==> config.mk <==
export PLATFORM = asap7
export DESIGN_NAME = usb_transmitter
export DESIGN_NICKNAME = d
export VERILOG_FILES = /design/src/rtl/usb_pkg.sv /design/src/rtl/tx_bit_timer.sv /design/src/rtl/usb_transmitter.sv
export SDC_FILE = /design/constraint.sdc
export NUM_CORES = 1
export LEC_CHECK = 0
export ABC_AREA = 1
export BUFFER_PORTS_ARGS = -buffer_cell BUFx2_ASAP7_75t_R
export CAP_MARGIN = 20
export CORE_MARGIN = 1
export CORE_UTILIZATION = 40
export CORNER = TC
export DETAILED_ROUTE_END_ITERATION = 8
export GPL_ROUTABILITY_DRIVEN = 1
export MAX_ROUTING_LAYER = M5
export PLACE_DENSITY = 0.6
export SLEW_MARGIN = 20
export SYNTH_ARGS = -nofsm -noshare
export SYNTH_HDL_FRONTEND = slang
export SYNTH_HIERARCHICAL = 1
export SYNTH_MINIMUM_KEEP_SIZE = 0
export SYNTH_SLANG_ARGS = --single-unit
==> constraint.sdc <==
# times in ps, capacitances in fF
create_clock -name clk -period 1061 [get_ports clk]
set_clock_uncertainty 20 [all_clocks]
set_input_delay 0 -clock clk [delete_from_list [all_inputs] [get_ports clk]]
set_output_delay 0 -clock clk [all_outputs]
set_load 1 [all_outputs]
==> src/rtl/usb_pkg.sv <==
// Shared USB definitions: transmitter state encoding, framing constants and PID codes.
package usb_pkg;

  typedef enum logic [2:0] {
    IDLE,
    SYNC,
    PID,
    DATA,
    EOP_SE0,
    EOP_J
  } tx_state_t;

  localparam logic [7:0] SYNC_BYTE    = 8'h80;
  localparam int         STUFF_LIMIT  = 6;
  localparam int         EOP_SE0_BITS = 2;

  localparam logic [3:0] OUT   = 4'b0001;
  localparam logic [3:0] IN    = 4'b1001;
  localparam logic [3:0] DATA0 = 4'b0011;
  localparam logic [3:0] DATA1 = 4'b1011;
  localparam logic [3:0] ACK   = 4'b0010;
  localparam logic [3:0] NAK   = 4'b1010;

  // Wire form of a PID: check nibble (complement) in the upper half.
  function automatic logic [7:0] pid_byte(input logic [3:0] pid);
    return {~pid, pid};
  endfunction

endpackage

==> src/rtl/tx_bit_timer.sv <==
// Bit-period timer: counts 0..CLKS_PER_BIT-1 while enabled; bit_strobe marks count 0.
module tx_bit_timer
  import usb_pkg::*;
#(
  parameter int CLKS_PER_BIT = 8
) (
  input  logic clk,
  input  logic rst,
  input  logic en,
  output logic bit_strobe
);

  localparam int CW = (CLKS_PER_BIT > 2) ? $clog2(CLKS_PER_BIT) : 1;

  logic [CW-1:0] count_q;

  always_ff @(posedge clk or posedge rst) begin
    if (rst) begin
      count_q <= '0;
    end else if (!en) begin
      count_q <= '0;
    end else if (count_q == CW'(CLKS_PER_BIT - 1)) begin
      count_q <= '0;
    end else begin
      count_q <= count_q + CW'(1);
    end
  end

  assign bit_strobe = (count_q == '0);

endmodule

==> src/rtl/usb_transmitter.sv <==
// Full-speed USB packet transmitter: SYNC, PID and FIFO payload, bit stuffed and
// NRZI encoded onto d_plus/d_minus, closed by SE0 x2 and J.
module usb_transmitter
  import usb_pkg::*;
#(
  parameter int CLKS_PER_BIT = 8,
  parameter int MAX_BYTES    = 64,
  localparam int SIZE_W      = $clog2(MAX_BYTES + 1)
) (
  input  logic              clk,
  input  logic              rst,
  input  logic              tx_start,
  input  logic [3:0]        tx_pid,
  input  logic [SIZE_W-1:0] tx_packet_size,
  input  logic [7:0]        tx_data,
  input  logic              tx_empty,
  output logic              tx_data_get,
  output logic              d_plus,
  output logic              d_minus,
  output logic              transmitting,
  output logic              tx_done,
  output logic              tx_error
);

  localparam logic [1:0] LINE_J   = 2'b10;
  localparam logic [1:0] LINE_SE0 = 2'b00;

  tx_state_t         state_q, state_d;
  logic [2:0]        idx_q, idx_d;
  logic [7:0]        shreg_q, shreg_d;
  logic [2:0]        ones_q, ones_d;
  logic [SIZE_W-1:0] remaining_q, remaining_d;
  logic [3:0]        pid_q, pid_d;
  logic              nrzi_q, nrzi_d;
  logic [1:0]        line_q, line_d;
  logic              error_q, error_d;
  logic              done_q, done_d;

  logic       bit_strobe;
  logic       pop;
  logic       send;
  logic       raw;
  logic       load;
  logic [7:0] load_val;

  // Enabled by the next state so the accept edge already starts the first bit period.
  tx_bit_timer #(
    .CLKS_PER_BIT(CLKS_PER_BIT)
  ) u_bit_timer (
    .clk       (clk),
    .rst       (rst),
    .en        (state_d != IDLE),
    .bit_strobe(bit_strobe)
  );

  // NOTE: sequential state uses non-blocking assignments so every register samples
  // pre-edge values, independent of process evaluation order.
  always_ff @(posedge clk or posedge rst) begin
    if (rst) begin
      state_q     <= IDLE;
      idx_q       <= '0;
      shreg_q     <= '0;
      ones_q      <= '0;
      remaining_q <= '0;
      pid_q       <= '0;
      nrzi_q      <= 1'b1;
      line_q      <= LINE_J;
      error_q     <= 1'b0;
      done_q      <= 1'b0;
    end else begin
      state_q     <= state_d;
      idx_q       <= idx_d;
      shreg_q     <= shreg_d;
      ones_q      <= ones_d;
      remaining_q <= remaining_d;
      pid_q       <= pid_d;
      nrzi_q      <= nrzi_d;
      line_q      <= line_d;
      error_q     <= error_d;
      done_q      <= done_d;
    end
  end

  // NOTE: every variable written here is given a default first, so no path leaves
  // one unassigned and no latch is inferred.
  always_comb begin
    state_d     = state_q;
    idx_d       = idx_q;
    shreg_d     = shreg_q;
    ones_d      = ones_q;
    remaining_d = remaining_q;
    pid_d       = pid_q;
    nrzi_d      = nrzi_q;
    line_d      = line_q;
    error_d     = error_q;
    done_d      = 1'b0;
    pop         = 1'b0;
    send        = 1'b0;
    raw         = 1'b0;
    load        = 1'b0;
    load_val    = '0;

    case (state_q)
      IDLE: begin
        if (tx_start) begin
          state_d     = SYNC;
          pid_d       = tx_pid;
          remaining_d = tx_packet_size;
          error_d     = 1'b0;
          load        = 1'b1;
          load_val    = SYNC_BYTE;
        end
      end

      SYNC, PID, DATA: begin
        if (bit_strobe) begin
          // A due stuff bit takes priority and leaves the byte position untouched.
          if (ones_q == 3'(STUFF_LIMIT)) begin
            send = 1'b1;
          end else if (idx_q != 3'd7) begin
            idx_d   = idx_q + 3'd1;
            shreg_d = shreg_q >> 1;
            send    = 1'b1;
            raw     = shreg_q[1];
          end else if (state_q == SYNC) begin
            state_d  = PID;
            load     = 1'b1;
            load_val = pid_byte(pid_q);
          end else if (remaining_q == '0) begin
            state_d = EOP_SE0;
            idx_d   = '0;
            line_d  = LINE_SE0;
          end else if (tx_empty) begin
            error_d = 1'b1;
            state_d = EOP_SE0;
            idx_d   = '0;
            line_d  = LINE_SE0;
          end else begin
            state_d     = DATA;
            pop         = 1'b1;
            remaining_d = remaining_q - SIZE_W'(1);
            load        = 1'b1;
            load_val    = tx_data;
          end
        end
      end

      EOP_SE0: begin
        if (bit_strobe) begin
          if (idx_q == 3'(EOP_SE0_BITS - 1)) begin
            state_d = EOP_J;
            line_d  = LINE_J;
            nrzi_d  = 1'b1;
          end else begin
            idx_d = idx_q + 3'd1;
          end
        end
      end

      EOP_J: begin
        if (bit_strobe) begin
          state_d = IDLE;
          done_d  = 1'b1;
        end
      end

      default: state_d = IDLE;
    endcase

    if (load) begin
      shreg_d = load_val;
      idx_d   = '0;
      send    = 1'b1;
      raw     = load_val[0];
    end

    // NRZI: a raw 0 toggles the line, a raw 1 holds it.
    if (send) begin
      nrzi_d = raw ? nrzi_q : ~nrzi_q;
      ones_d = raw ? ones_q + 3'd1 : 3'd0;
      line_d = {nrzi_d, ~nrzi_d};
    end
  end

  assign tx_data_get  = pop;
  assign d_plus       = line_q[1];
  assign d_minus      = line_q[0];
  assign transmitting = (state_q != IDLE);
  assign tx_done      = done_q;
  assign tx_error     = error_q;

endmodule

== After elaboration in Yosys (flattened, before gate mapping) ==
Index checks and enable logic that the tools add are counted.
W data, S select, Z words.
Storage, ports and cells
  bits in registers: 36
  input bits: 23
  output and inout bits: 6
  logic and storage cells: 164
Operators by class
  add/sub/neg operators: 4
  equality and inequality tests: 31
  multiplexer cells: 93
  bitwise logic cells: 3
  reductions and logical operators: 22
Operators with widths (number)
  $mux W8: 12
  $mux W3: 22
  $mux W7: 7
  $mux W1: 36
  $ne A3 B3 Y1 const B: 11
  $reduce_and A8 Y1: 3
  $mux W2: 9
  $ne A2 B2 Y1 const B: 9
  $pmux W8 S2: 1
  $pmux W7 S2: 1
  $reduce_bool A2 Y1: 7
  $eq A3 B3 Y1 const B: 4
  $pmux W3 S4: 1
  $reduce_bool A3 Y1: 4
  $add A3 B1 Y3 const B: 3
  $ne A4 B4 Y1 const B: 2
  $logic_not A7 Y1: 1
  $reduce_and A7 Y1: 1
  $sub A7 B1 Y7 const B: 1
  $eq A3 B1 Y1 const B: 2
  $eq A3 B2 Y1 const B: 2
  $logic_not A3 Y1: 2
  $pmux W3 S2: 1
  $ne A5 B5 Y1 const B: 1
  8 further kinds: 10

== Longest topological paths before layout ==
Gate-level depths: netlist of the first run.
  depth in word-level cells: 11
  depth in mapped cells: 12
  gate-level depth less buffers: 11

== By module ==
Netlist of the first run, hierarchy kept.
Modules (own cells, without submodules)
  usb_transmitter: instances 1, cells an instance 253, area each 33.082 um^2
  tx_bit_timer: instances 1, cells an instance 17, area each 2.479 um^2

== Worst setup path after synthesis of the first run ==
Ideal clock, no wire load.
  kind: register to register
  start: register u_bit_timer.count_q[0]
  end: register idx_q[1]
  arrival time: 372.2 ps
  required time: 1020.0 ps
  setup slack: 647.8 ps
  cell stages (with the launch flop): 13
  clock period less this slack: 413.2 ps
  path through: DFFASRHQNx1 BUFx6f AND3x1 INVx1 NOR2x1 NAND2x2 INVx3 AOI21x1 NAND2x1 NAND2x2 NOR2x2 OR2x2 NAND2x2
On the way
  word-level cells in the longest chain between the ends: 5
Ends and longest elaborated chain
  start, declared: RTL line tx_bit_timer.sv:15  | logic [CW-1:0] count_q;
  start signal, assigned: RTL line tx_bit_timer.sv:25  | count_q <= count_q + CW'(1);
  $logic_not A3 Y1 *: RTL line tx_bit_timer.sv:29  | assign bit_strobe = (count_q == '0);
  via bit_strobe: RTL line usb_transmitter.sv:39  | logic bit_strobe;
  $mux W1: RTL line usb_transmitter.sv:116  | if (bit_strobe) begin
  $pmux W1 S2: RTL line usb_transmitter.sv:103  | case (state_q)
  $ne A5 B5 Y1 (no line), or another cell as far along
  $reduce_and A7 Y1 (no line)
  end signal, assigned: RTL line usb_transmitter.sv:72  | idx_q <= idx_d;
  end, declared: RTL line usb_transmitter.sv:29  | logic [2:0] idx_q, idx_d;
The timed path passes the listed nets; every way through them passes the cells marked *.
A chain may end at the register's enable or synchronous reset.

== Worst setup path after layout of the first run ==
Ends and elaborated chain as after synthesis.

==> results_dict.tcl, run 1 <==
set metrics [dict create \
    die_x_microns 11.4 \
    synth_cell_type_count 30 \
    ys_warn_count 33 \
    cts_resized 0 \
    first_pass_iters 4 \
    cts.clk_slew.worst_paths_ps 32 \
    htree_levels 2 \
    hpwl_microns 512 \
    place_inst 393 \
    vias 2676 \
    grt_usage_pct 8.85 \
    drv_slew 0 \
    post-cts-setup-buffers 0 \
    insertion_delay_ps 51 \
    powerDensity_nw_per_um2 5760 \
    dieArea_sq_um 131 \
    clock-root-buffer "BUFx2" \
    worstPathArrival_ps 483 \
    path_cells "AND3x1 -> INVx1 -> NOR2x1 -> NAND2x2 -> INVx3 -> AOI21x1 -> NAND2x1 -> NAND2x2 -> NOR2x2 -> OR2x2 -> NAND2x2" \
    worst_setup_path_start_kind "register" \
    avgSynthCellArea_sq_um 0.132 \
    wl_microns 699 \
    numClockSinks 35 \
    wl_per_cell_microns 1.50 \
    die_h_microns 11.4 \
    placementRows 34 \
    final_antenna_net_count 0 \
    synthCells 270 \
    crit_path_max_incr_delay_ps 91 \
    clockBufferDepth 2 \
    setup_viol 0 \
    worst-path-max-fanout 9 \
    peakVddDrop_mv 1.53 \
    grt_pass1_wl_microns 1180 \
    setup-tns-final_ps 0 \
    max_cap_violations 0 \
    critPathTopFamily "simple AND/OR/NAND/NOR gates" \
    grt_start_max_net_pins 33 \
    cts_tree "built" \
    area.growth.synth_to_final_pct 29.4 \
    synth-seq-area-share_pct 37.3 \
    syn-cell-area_sq_um 35.6 \
    diodes 0 \
    drt_iter0_markers 52 \
    cp_slowest_cell "DFFASRHQNx1" \
    numPortBuffers 28 \
    yosys.area.top_type "DFFASRHQNx1" \
    start_util_pct 41.2 \
    grt_pass1_vias 2654 \
    criticalPathCategory "reg -> reg" \
    rrSetupSlack_ps 594 \
    fmax_mhz 2140 \
    critPathRequiredTime_ps 1077 \
    cp_num_buf_inv 2 \
    period_minus_slack_ps 467 \
    status "finished clean" \
    vias_per_cell 5.73 \
    overflow 0 \
    power.leakage_nw 31.7 \
    slew-limit-headroom_pct 61.4 \
    fin_crit_sh_pct 44.0 \
    tightest_slew_ps 123 \
    ys_top_cells_by_area "DFFASRHQNx1, NAND2x1, NOR2x1" \
    nNetsFinal 422 \
    synth_ff_type "DFFASRHQNx1" \
    fin_cells 467 \
    cts_buffers 5 \
    yosysMostFrequentCell "INVx1" \
    ys_ff_latch 35 \
    core_sq_um 86.3 \
    rsz0062_at_grt "false" \
    async_reset_ff_share_pct 100 \
    ioPinCount 29 \
    place_congestion 0.634 \
    synthTopCellsByCount "INVx1, DFFASRHQNx1, NAND2x1" \
    cp_common_cell "NAND2x2" \
    worst_hold_path_type "in -> reg" \
    layout-drive-gt1-share_pct 36.3 \
    hold_viol 0 \
    synth_top_area_share_pct 37.3 \
    worst_setup_path_end_kind "register" \
    drc 0 \
]
## worst paths after layout
path / cells past startpoint / startpoint / endpoint
setup / recovery: 11 / u_bit_timer/count_q[0] / idx_q[1]
hold / removal: 5 / tx_start / tx_error
setup reg to reg: 11 / u_bit_timer/count_q[0] / idx_q[1]
hold reg to reg: 1 / shreg_q[5] / shreg_q[5]
max in group asynchronous: 7 / rst / nrzi_q
min in group asynchronous: 7 / rst / u_bit_timer/count_q[2]
## tightest hold or removal path, stage by stage
cell and delay (ps):
BUFx2 17, OA22x2 24, OA21x2 16, AND3x1 14, OA21x2 22
## power by group
part | switching [mW] | internal, mW
Sequential | 0.0192 | 0.0616
Clock | 0.0126 | 0.0119
Combinational | 0.0862 | 0.0735
## final cells by class
class,instances,area (sq um)
fillers,493,40.2
multi-input cells,186,19.7
flip-flops and latches,35,13.3
repair buffers,96,7.01
well taps,68,1.98
inverters,40,1.82
tie cells,35,1.53
clock buffers,7,0.744
## layer usage
metal | global-route usage [%] | routed length [microns]
M4 | 1.56 | 31
M5 | 2.30 | 29
M6 | - | 0
M3 | 14.0 | 342
M7 | - | 0
M2 | 15.2 | 295
## per-stage QoR
stage / hold WS, ps / worst slack, ps / area [sq um] / power, mW / utilization (%)
2_1_floorplan: -34.5 / 648 / 37.0 / 0.214 / -
3_3_place_gp: -15.1 / 607 / 40.4 / 0.229 / 46.8
3_5_place_dp: -14.9 / 599 / 40.4 / 0.230 / 46.8
4_1_cts: 1.57 / 595 / 46.0 / 0.266 / 53.3
5_1_grt: 0.955 / 575 / 46.0 / 0.277 / 53.3
6_report: 3.77 / 594 / 46.0 / 0.265 / 53.3
## registers in the layout, summed over array words and instances, names as in the netlist
register,cells
shreg_q,7
pid_q,4
state_q,3
remaining_q,7
nrzi_q,1
u_bit_timer/count_q,3
line_q,2
tx_done,1
tx_error,1
idx_q,3
ones_q,3
## cells in the final DEF, fill, tap and decap left out, types with 12 or more instances in the layout
cell type	netlist	layout
OA21x2	13	13
AND3x1	12	12
INVx1	37	37
NOR2x1	30	30
TIEHIx1	2	35
OAI21x1	12	12
AO21x1	19	19
NAND2x1	32	32
BUFx2	4	100
DFFASRHQNx1	35	35
## cell families after synthesis
group | share of synthesized area, %
compound gates | 22.0
flops | 37.3
simple gates | 30.1
other cells | 0.246
buf+inv | 7.18
xor+xnor | 3.16
## repair_timing
item | in CTS | in global routing
endpoints found under the setup margin | 0 | 0
hold endpoints to repair | 62 | 0
hold buffers | 67 | 0
(Power assumes the default switching activity.)
==> run 2: changes to the inputs <==
Settings changed: ABC_AREA 1 to 0, PLACE_DENSITY 0.6 to 0.62.
Clock period 1061 ps to 410 ps, I/O delays scaled along.
==> run 2 against run 1 <==
  * Cell area shrank 4.6%
  * Synthesized cell count decreased by 11%
  * Sequential share of layout area grew 1.4 points
  * Power grew to 2.5 times the previous value
  * Count of clock-buffer cells in the layout grew 1
  * Flip-flop and latch count unchanged
  * Maximum frequency is 25% higher
  * Synthesized area fell by 6.5%
  * Core utilization up 0.98 points
  * Hold slack better by 0.35 ps
==> results_dict.tcl, run 2 <==
set metrics [dict create \
    clockBufferDepth 2 \
    mostFrequentLayoutCell "BUFx2" \
    ys_warn_count 33 \
    synth_cell_type_count 35 \
    drv_slew 0 \
    ys_top_cells_by_area "DFFASRHQNx1, AO21x1, AND2x2" \
    core_sq_um 80.8 \
    die_h_microns 11.1 \
    worst_hold_path_type "in -> reg" \
    wl_per_cell_microns 1.54 \
    nNetsFinal 395 \
    drt_iter0_markers 53 \
    tightest_slew_ps 128 \
    hpwl_microns 503 \
    start_util_pct 41.1 \
    synth_ff_type "DFFASRHQNx1" \
    dieArea_sq_um 124 \
    worst-path-max-fanout 12 \
    period_minus_slack_ps 374 \
    rsz0062_at_grt "false" \
    ioPinCount 29 \
    cts.clk_slew.worst_paths_ps 33 \
    yosys.area.top_type "DFFASRHQNx1" \
    numPortBuffers 28 \
    place_congestion 0.579 \
    max_cap_violations 0 \
    powerDensity_nw_per_um2 15400 \
    async_reset_ff_share_pct 100 \
    status "finished clean" \
    worst_setup_path_end_kind "register" \
    diodes 0 \
    cts_buffers 5 \
    hold_viol 0 \
    insertion_delay_ps 53 \
    critPathRequiredTime_ps 423 \
    criticalPathCategory "reg -> reg" \
    grt_usage_pct 9.17 \
    synth-seq-area-share_pct 39.9 \
    overflow 0 \
    post-cts-setup-buffers 0 \
    vias 2753 \
    vias_per_cell 6.27 \
    wl_microns 675 \
    worstPathArrival_ps 388 \
    first_pass_iters 3 \
    setup-tns-final_ps 0 \
    yosysMostFrequentCell "DFFASRHQNx1" \
    slew-limit-headroom_pct 59.9 \
    worst_setup_path_start_kind "register" \
    fin_crit_sh_pct 91.3 \
    mostFrequentLayoutCells "BUFx2, DFFASRHQNx1, TIEHIx1" \
    synthCells 239 \
    hold_buffers 69 \
    grt_pass1_vias 2637 \
    numClockSinks 35 \
    clock-root-buffer "BUFx2" \
    area.growth.synth_to_final_pct 32.0 \
    reg_top3 "remaining_q: 7 flops, shreg_q: 7 flops, pid_q: 4 flops" \
    fin_util_pct 54.3 \
    avgSynthCellArea_sq_um 0.139 \
    ys_ff_latch 35 \
    drc 0 \
    final_antenna_net_count 0 \
    htree_levels 2 \
    synth_top_area_share_pct 39.9 \
    peakVddDrop_mv 3.77 \
    cts_resized 0 \
    grt_pass1_wl_microns 1150 \
    fmax_mhz 2670 \
    synthTopCellsByCount "DFFASRHQNx1, AO21x1, INVx1" \
    setup_viol 0 \
    cts_tree "built" \
    placementRows 33 \
    syn-cell-area_sq_um 33.3 \
    grt_start_max_net_pins 20 \
    power.leakage_nw 32.6 \
    die_x_microns 11.1 \
    layout-drive-gt1-share_pct 43.7 \
]
==> run 2: cell type report <==
class	instances	area, sq um
Tie cell	35	1.53
Timing Repair Buffer	103	7.58
Sequential cell	35	13.3
Tap cell	66	1.92
Clock buffer	8	0.787
Multi-Input combinational cell	169	17.8
Inverter	23	1.01
Fill cell	461	36.9
==> run 2: logic make-up (layout without fill, tap and decap cells) <==
| group | Yosys count | after routing | synth area share (%) |
|---|---|---|---|
| flip-flops | 35 | 35 | 39.9 |
| AO/OA/AOI/OAI | 80 | 80 | 27.7 |
| other | 2 | 35 | 0.263 |
| AND/OR/NAND/NOR | 88 | 88 | 25.4 |
| XOR/XNOR | 1 | 1 | 0.526 |
| buffers and inverters | 33 | 134 | 6.27 |
==> run 2: critical path, stage by stage (launching register included) <==
cell and delay [ps]:
DFFASRHQNx1 81, AND3x1 55, AND2x2 33, AND2x2 23, OA211x2 45, OR2x6 37, NOR2x1 34, AOI22x1 24
==> run 2: stage by stage <==
| stage | cell area [sq um] | total power [mW] | setup WS (ps) | std cells | hold slack [ps] |
|---|---|---|---|---|---|
| 6_report | 43.9 | 0.675 | 35.9 | 439 | 4.11 |
| 5_1_grt | 43.9 | 0.703 | 28.7 | 439 | 0.549 |
| 4_1_cts | 43.8 | 0.675 | 39.5 | 438 | 0.913 |
| 3_5_place_dp | 38.0 | 0.563 | 41.3 | 361 | -14.6 |
| 3_3_place_gp | 38.0 | 0.562 | 45.0 | 361 | -15.0 |
| 2_1_floorplan | 34.7 | 0.530 | 42.4 | 272 | -34.5 |
==> run 2: final timing paths <==
kind	startpoint	cells past startpoint	endpoint	slack [ps]
max	u_bit_timer/count_q[0]	7	shreg_q[5]	36
min	tx_data[4]	6	shreg_q[4]	4
max reg2reg	u_bit_timer/count_q[0]	7	shreg_q[5]	36
min reg2reg	line_q[1]	1	line_q[1]	35
max in group asynchronous	rst	7	shreg_q[7]	254
min in group asynchronous	rst	7	u_bit_timer/count_q[0]	6
==> run 2: routing by layer <==
metal  vias to the layer above  routed length [microns]  global-route usage, %
M1                        1065                        -                      -
M2                        1544                      265                   15.8
M3                         110                      334                   14.5
M4                          34                       42                   1.37
M5                           0                       32                   2.58
M6                           0                        0                      -
M7                           -                        0                      -
==> run 2: where the power goes <==
part	switching (mW)	internal (mW)
Clock	0.0336	0.0310
Sequential	0.0505	0.167
Combinational	0.192	0.202
==> run 3: changes to the inputs <==
Settings changed: MAX_ROUTING_LAYER M5 to unset.
==> run 3 against run 2 <==
  * Global-route usage shrank 2.1 points
  * Cell count grew 0.23%
  * Flip-flop and latch count is the same
  * Register-to-register slack gained 2 ps
  * Setup slack gained 2.3 ps
  * First-iteration DRC count grew 32%
  * Maximum frequency grew 0.61%
  * Combinational power is essentially flat
  * Power shrank 0.45%
  * Largest power group unchanged
==> results_dict.tcl, run 3 (synthesized netlist as in run 2, its figures left out) <==
set metrics [dict create \
    mostFrequentLayoutCell "BUFx2" \
    period_minus_slack_ps 372 \
    wl_microns 667 \
    drt_iter0_markers 70 \
    rsz0062_at_grt "false" \
    fin_crit_sh_pct 90.7 \
    wl_m3_microns 338 \
    tightest_slew_ps 128 \
    worst_hold_path_type "in -> async" \
    final_antenna_net_count 0 \
    clkPwrFrac_pct 9.6 \
    grt_pass1_vias 2632 \
    core_sq_um 80.8 \
    numClockSinks 35 \
    criticalPathCategory "reg -> reg" \
    grt_pass1_wl_microns 1140 \
    worstPathArrival_ps 385 \
    fin_area_sq_um 44.0 \
    m3_usage_pct 14.7 \
    placementRows 33 \
    vias_per_cell 6.13 \
    setup-tns-final_ps 0 \
    clock-root-buffer "BUFx2" \
    grt_usage_pct 7.04 \
    start_util_pct 41.1 \
    powerDensity_nw_per_um2 15300 \
    critPathRequiredTime_ps 423 \
    swShare_pct 40.9 \
    clockBufferDepth 2 \
    reg2reg_from "u_bit_timer/count_q[0]" \
    drv_slew 0 \
    finalWorstSetupSlack_ps 38.1 \
    grt_busiest_layer "M2" \
    ioPinCount 29 \
    p_int_mw 0.397 \
    worst_setup_path_end_kind "register" \
    dieArea_sq_um 124 \
    cts_buffers 5 \
    vias 2695 \
    place_congestion 0.518 \
    peakVddDrop_mv 3.40 \
    worst-path-max-fanout 12 \
    hpwl_microns 495 \
    status "finished clean" \
    critPathLaunch "u_bit_timer/count_q[0]" \
    pre_cts_slack_ps 41.8 \
    htree_levels 2 \
    combPwrFrac_pct 58.1 \
    path_cells "AND3x1 -> AND2x2 -> AND2x2 -> OA211x2 -> OR2x6 -> NOR2x1 -> AOI22x1" \
    reg2reg_to "shreg_q[2]" \
    fin_util_pct 54.4 \
    reg_top3 "remaining_q: 7 flops, shreg_q: 7 flops, pid_q: 4 flops" \
    power.leakage_nw 32.7 \
    fill_cells 442 \
    worst_setup_path_start_kind "register" \
    place_area_sq_um 38.0 \
    wl_per_cell_microns 1.52 \
    slew-limit-headroom_pct 59.9 \
    insertion_delay_ps 53 \
    die_x_microns 11.1 \
    wl_m4_microns 39 \
    grt_start_max_net_pins 20 \
    cts.clk_slew.worst_paths_ps 31 \
    nNetsFinal 396 \
    m2Wirelength_microns 264 \
    max_cap_violations 0 \
    cts_tree "built" \
    crit_path_max_incr_delay_ps 80 \
    die_h_microns 11.1 \
    use_m4_pct 1.80 \
    overflow 0 \
    grt_util_m2_pct 15.6 \
    fmax_mhz 2690 \
    hold_viol 0 \
    rrSetupSlack_ps 38 \
    share_seq_of_total_power_pct 32.3 \
    area.growth.synth_to_final_pct 32.3 \
    setup_viol 0 \
    rr_worst_depth 7 \
    cp_slowest_cell "DFFASRHQNx1" \
    numPortBuffers 28 \
    layout-drive-gt1-share_pct 43.9 \
    mostFrequentLayoutCells "BUFx2, DFFASRHQNx1, TIEHIx1" \
    drc 0 \
    first_pass_iters 2 \
    cp_common_cell "AND2x2" \
    post-cts-setup-buffers 0 \
    diodes 0 \
    p_sw_mw 0.275 \
    cp-endpoint "shreg_q[2]" \
    cts_resized 0 \
]
## run 3: through the flow
step	total power [mW]	hold slack, ps	instances
floorplan	0.530	-34.5	272
CTS	0.671	0.427	437
finish	0.672	5.56	440
detailed placement	0.563	-14.4	361
global placement	0.562	-15.0	361
global route	0.701	4.61	440
## run 3: timing repair
item                                    CTS  global route
hold endpoints to repair                 40             3
hold buffers                             68             3
endpoints found under the setup margin    0             0
## run 3: layout make-up
| class | instances | area (sq um) | area share [%] |
|---|---|---|---|
| multi-input cells | 169 | 17.8 | 40.5 |
| clock buffers | 8 | 0.787 | 1.79 |
| inverters | 23 | 1.01 | 2.29 |
| tie cells | 35 | 1.53 | 3.48 |
| repair buffers | 104 | 7.65 | 17.4 |
| well taps | 66 | 1.92 | 4.38 |
| flip-flops and latches | 35 | 13.3 | 30.2 |
## run 3: power groups by stage
stage	sequential (mW)	clock (mW)	combinational (mW)
6_report	0.217	0.0643	0.391
5_1_grt	0.221	0.0688	0.411
4_1_cts	0.217	0.0661	0.389
2_1_floorplan	0.212	0	0.318
3_3_place_gp	0.220	0	0.342
3_5_place_dp	0.220	0	0.343
## run 3: layer usage
metal	part of all wire (%)	vias to the layer above
M7	0	-
M6	0	0
M5	3.7	0
M4	5.8	32
M3	51	97
M2	40	1498
M1	-	1068
## run 3: worst max-delay path, delay by kind of cell, from the launching register on
family	cells	cell delay (ps)
AND/OR/NAND/NOR	5	180
AO/OA/AOI/OAI	2	69
flip-flops	1	80
## run 3: how the worst min path moves through the flow
stage	endpoint
3_5_place_dp	u_bit_timer/count_q[2]
6_report	u_bit_timer/count_q[0]
2_1_floorplan	u_bit_timer/count_q[0]
5_1_grt	u_bit_timer/count_q[1]
4_1_cts	shreg_q[3]
3_3_place_gp	u_bit_timer/count_q[2]
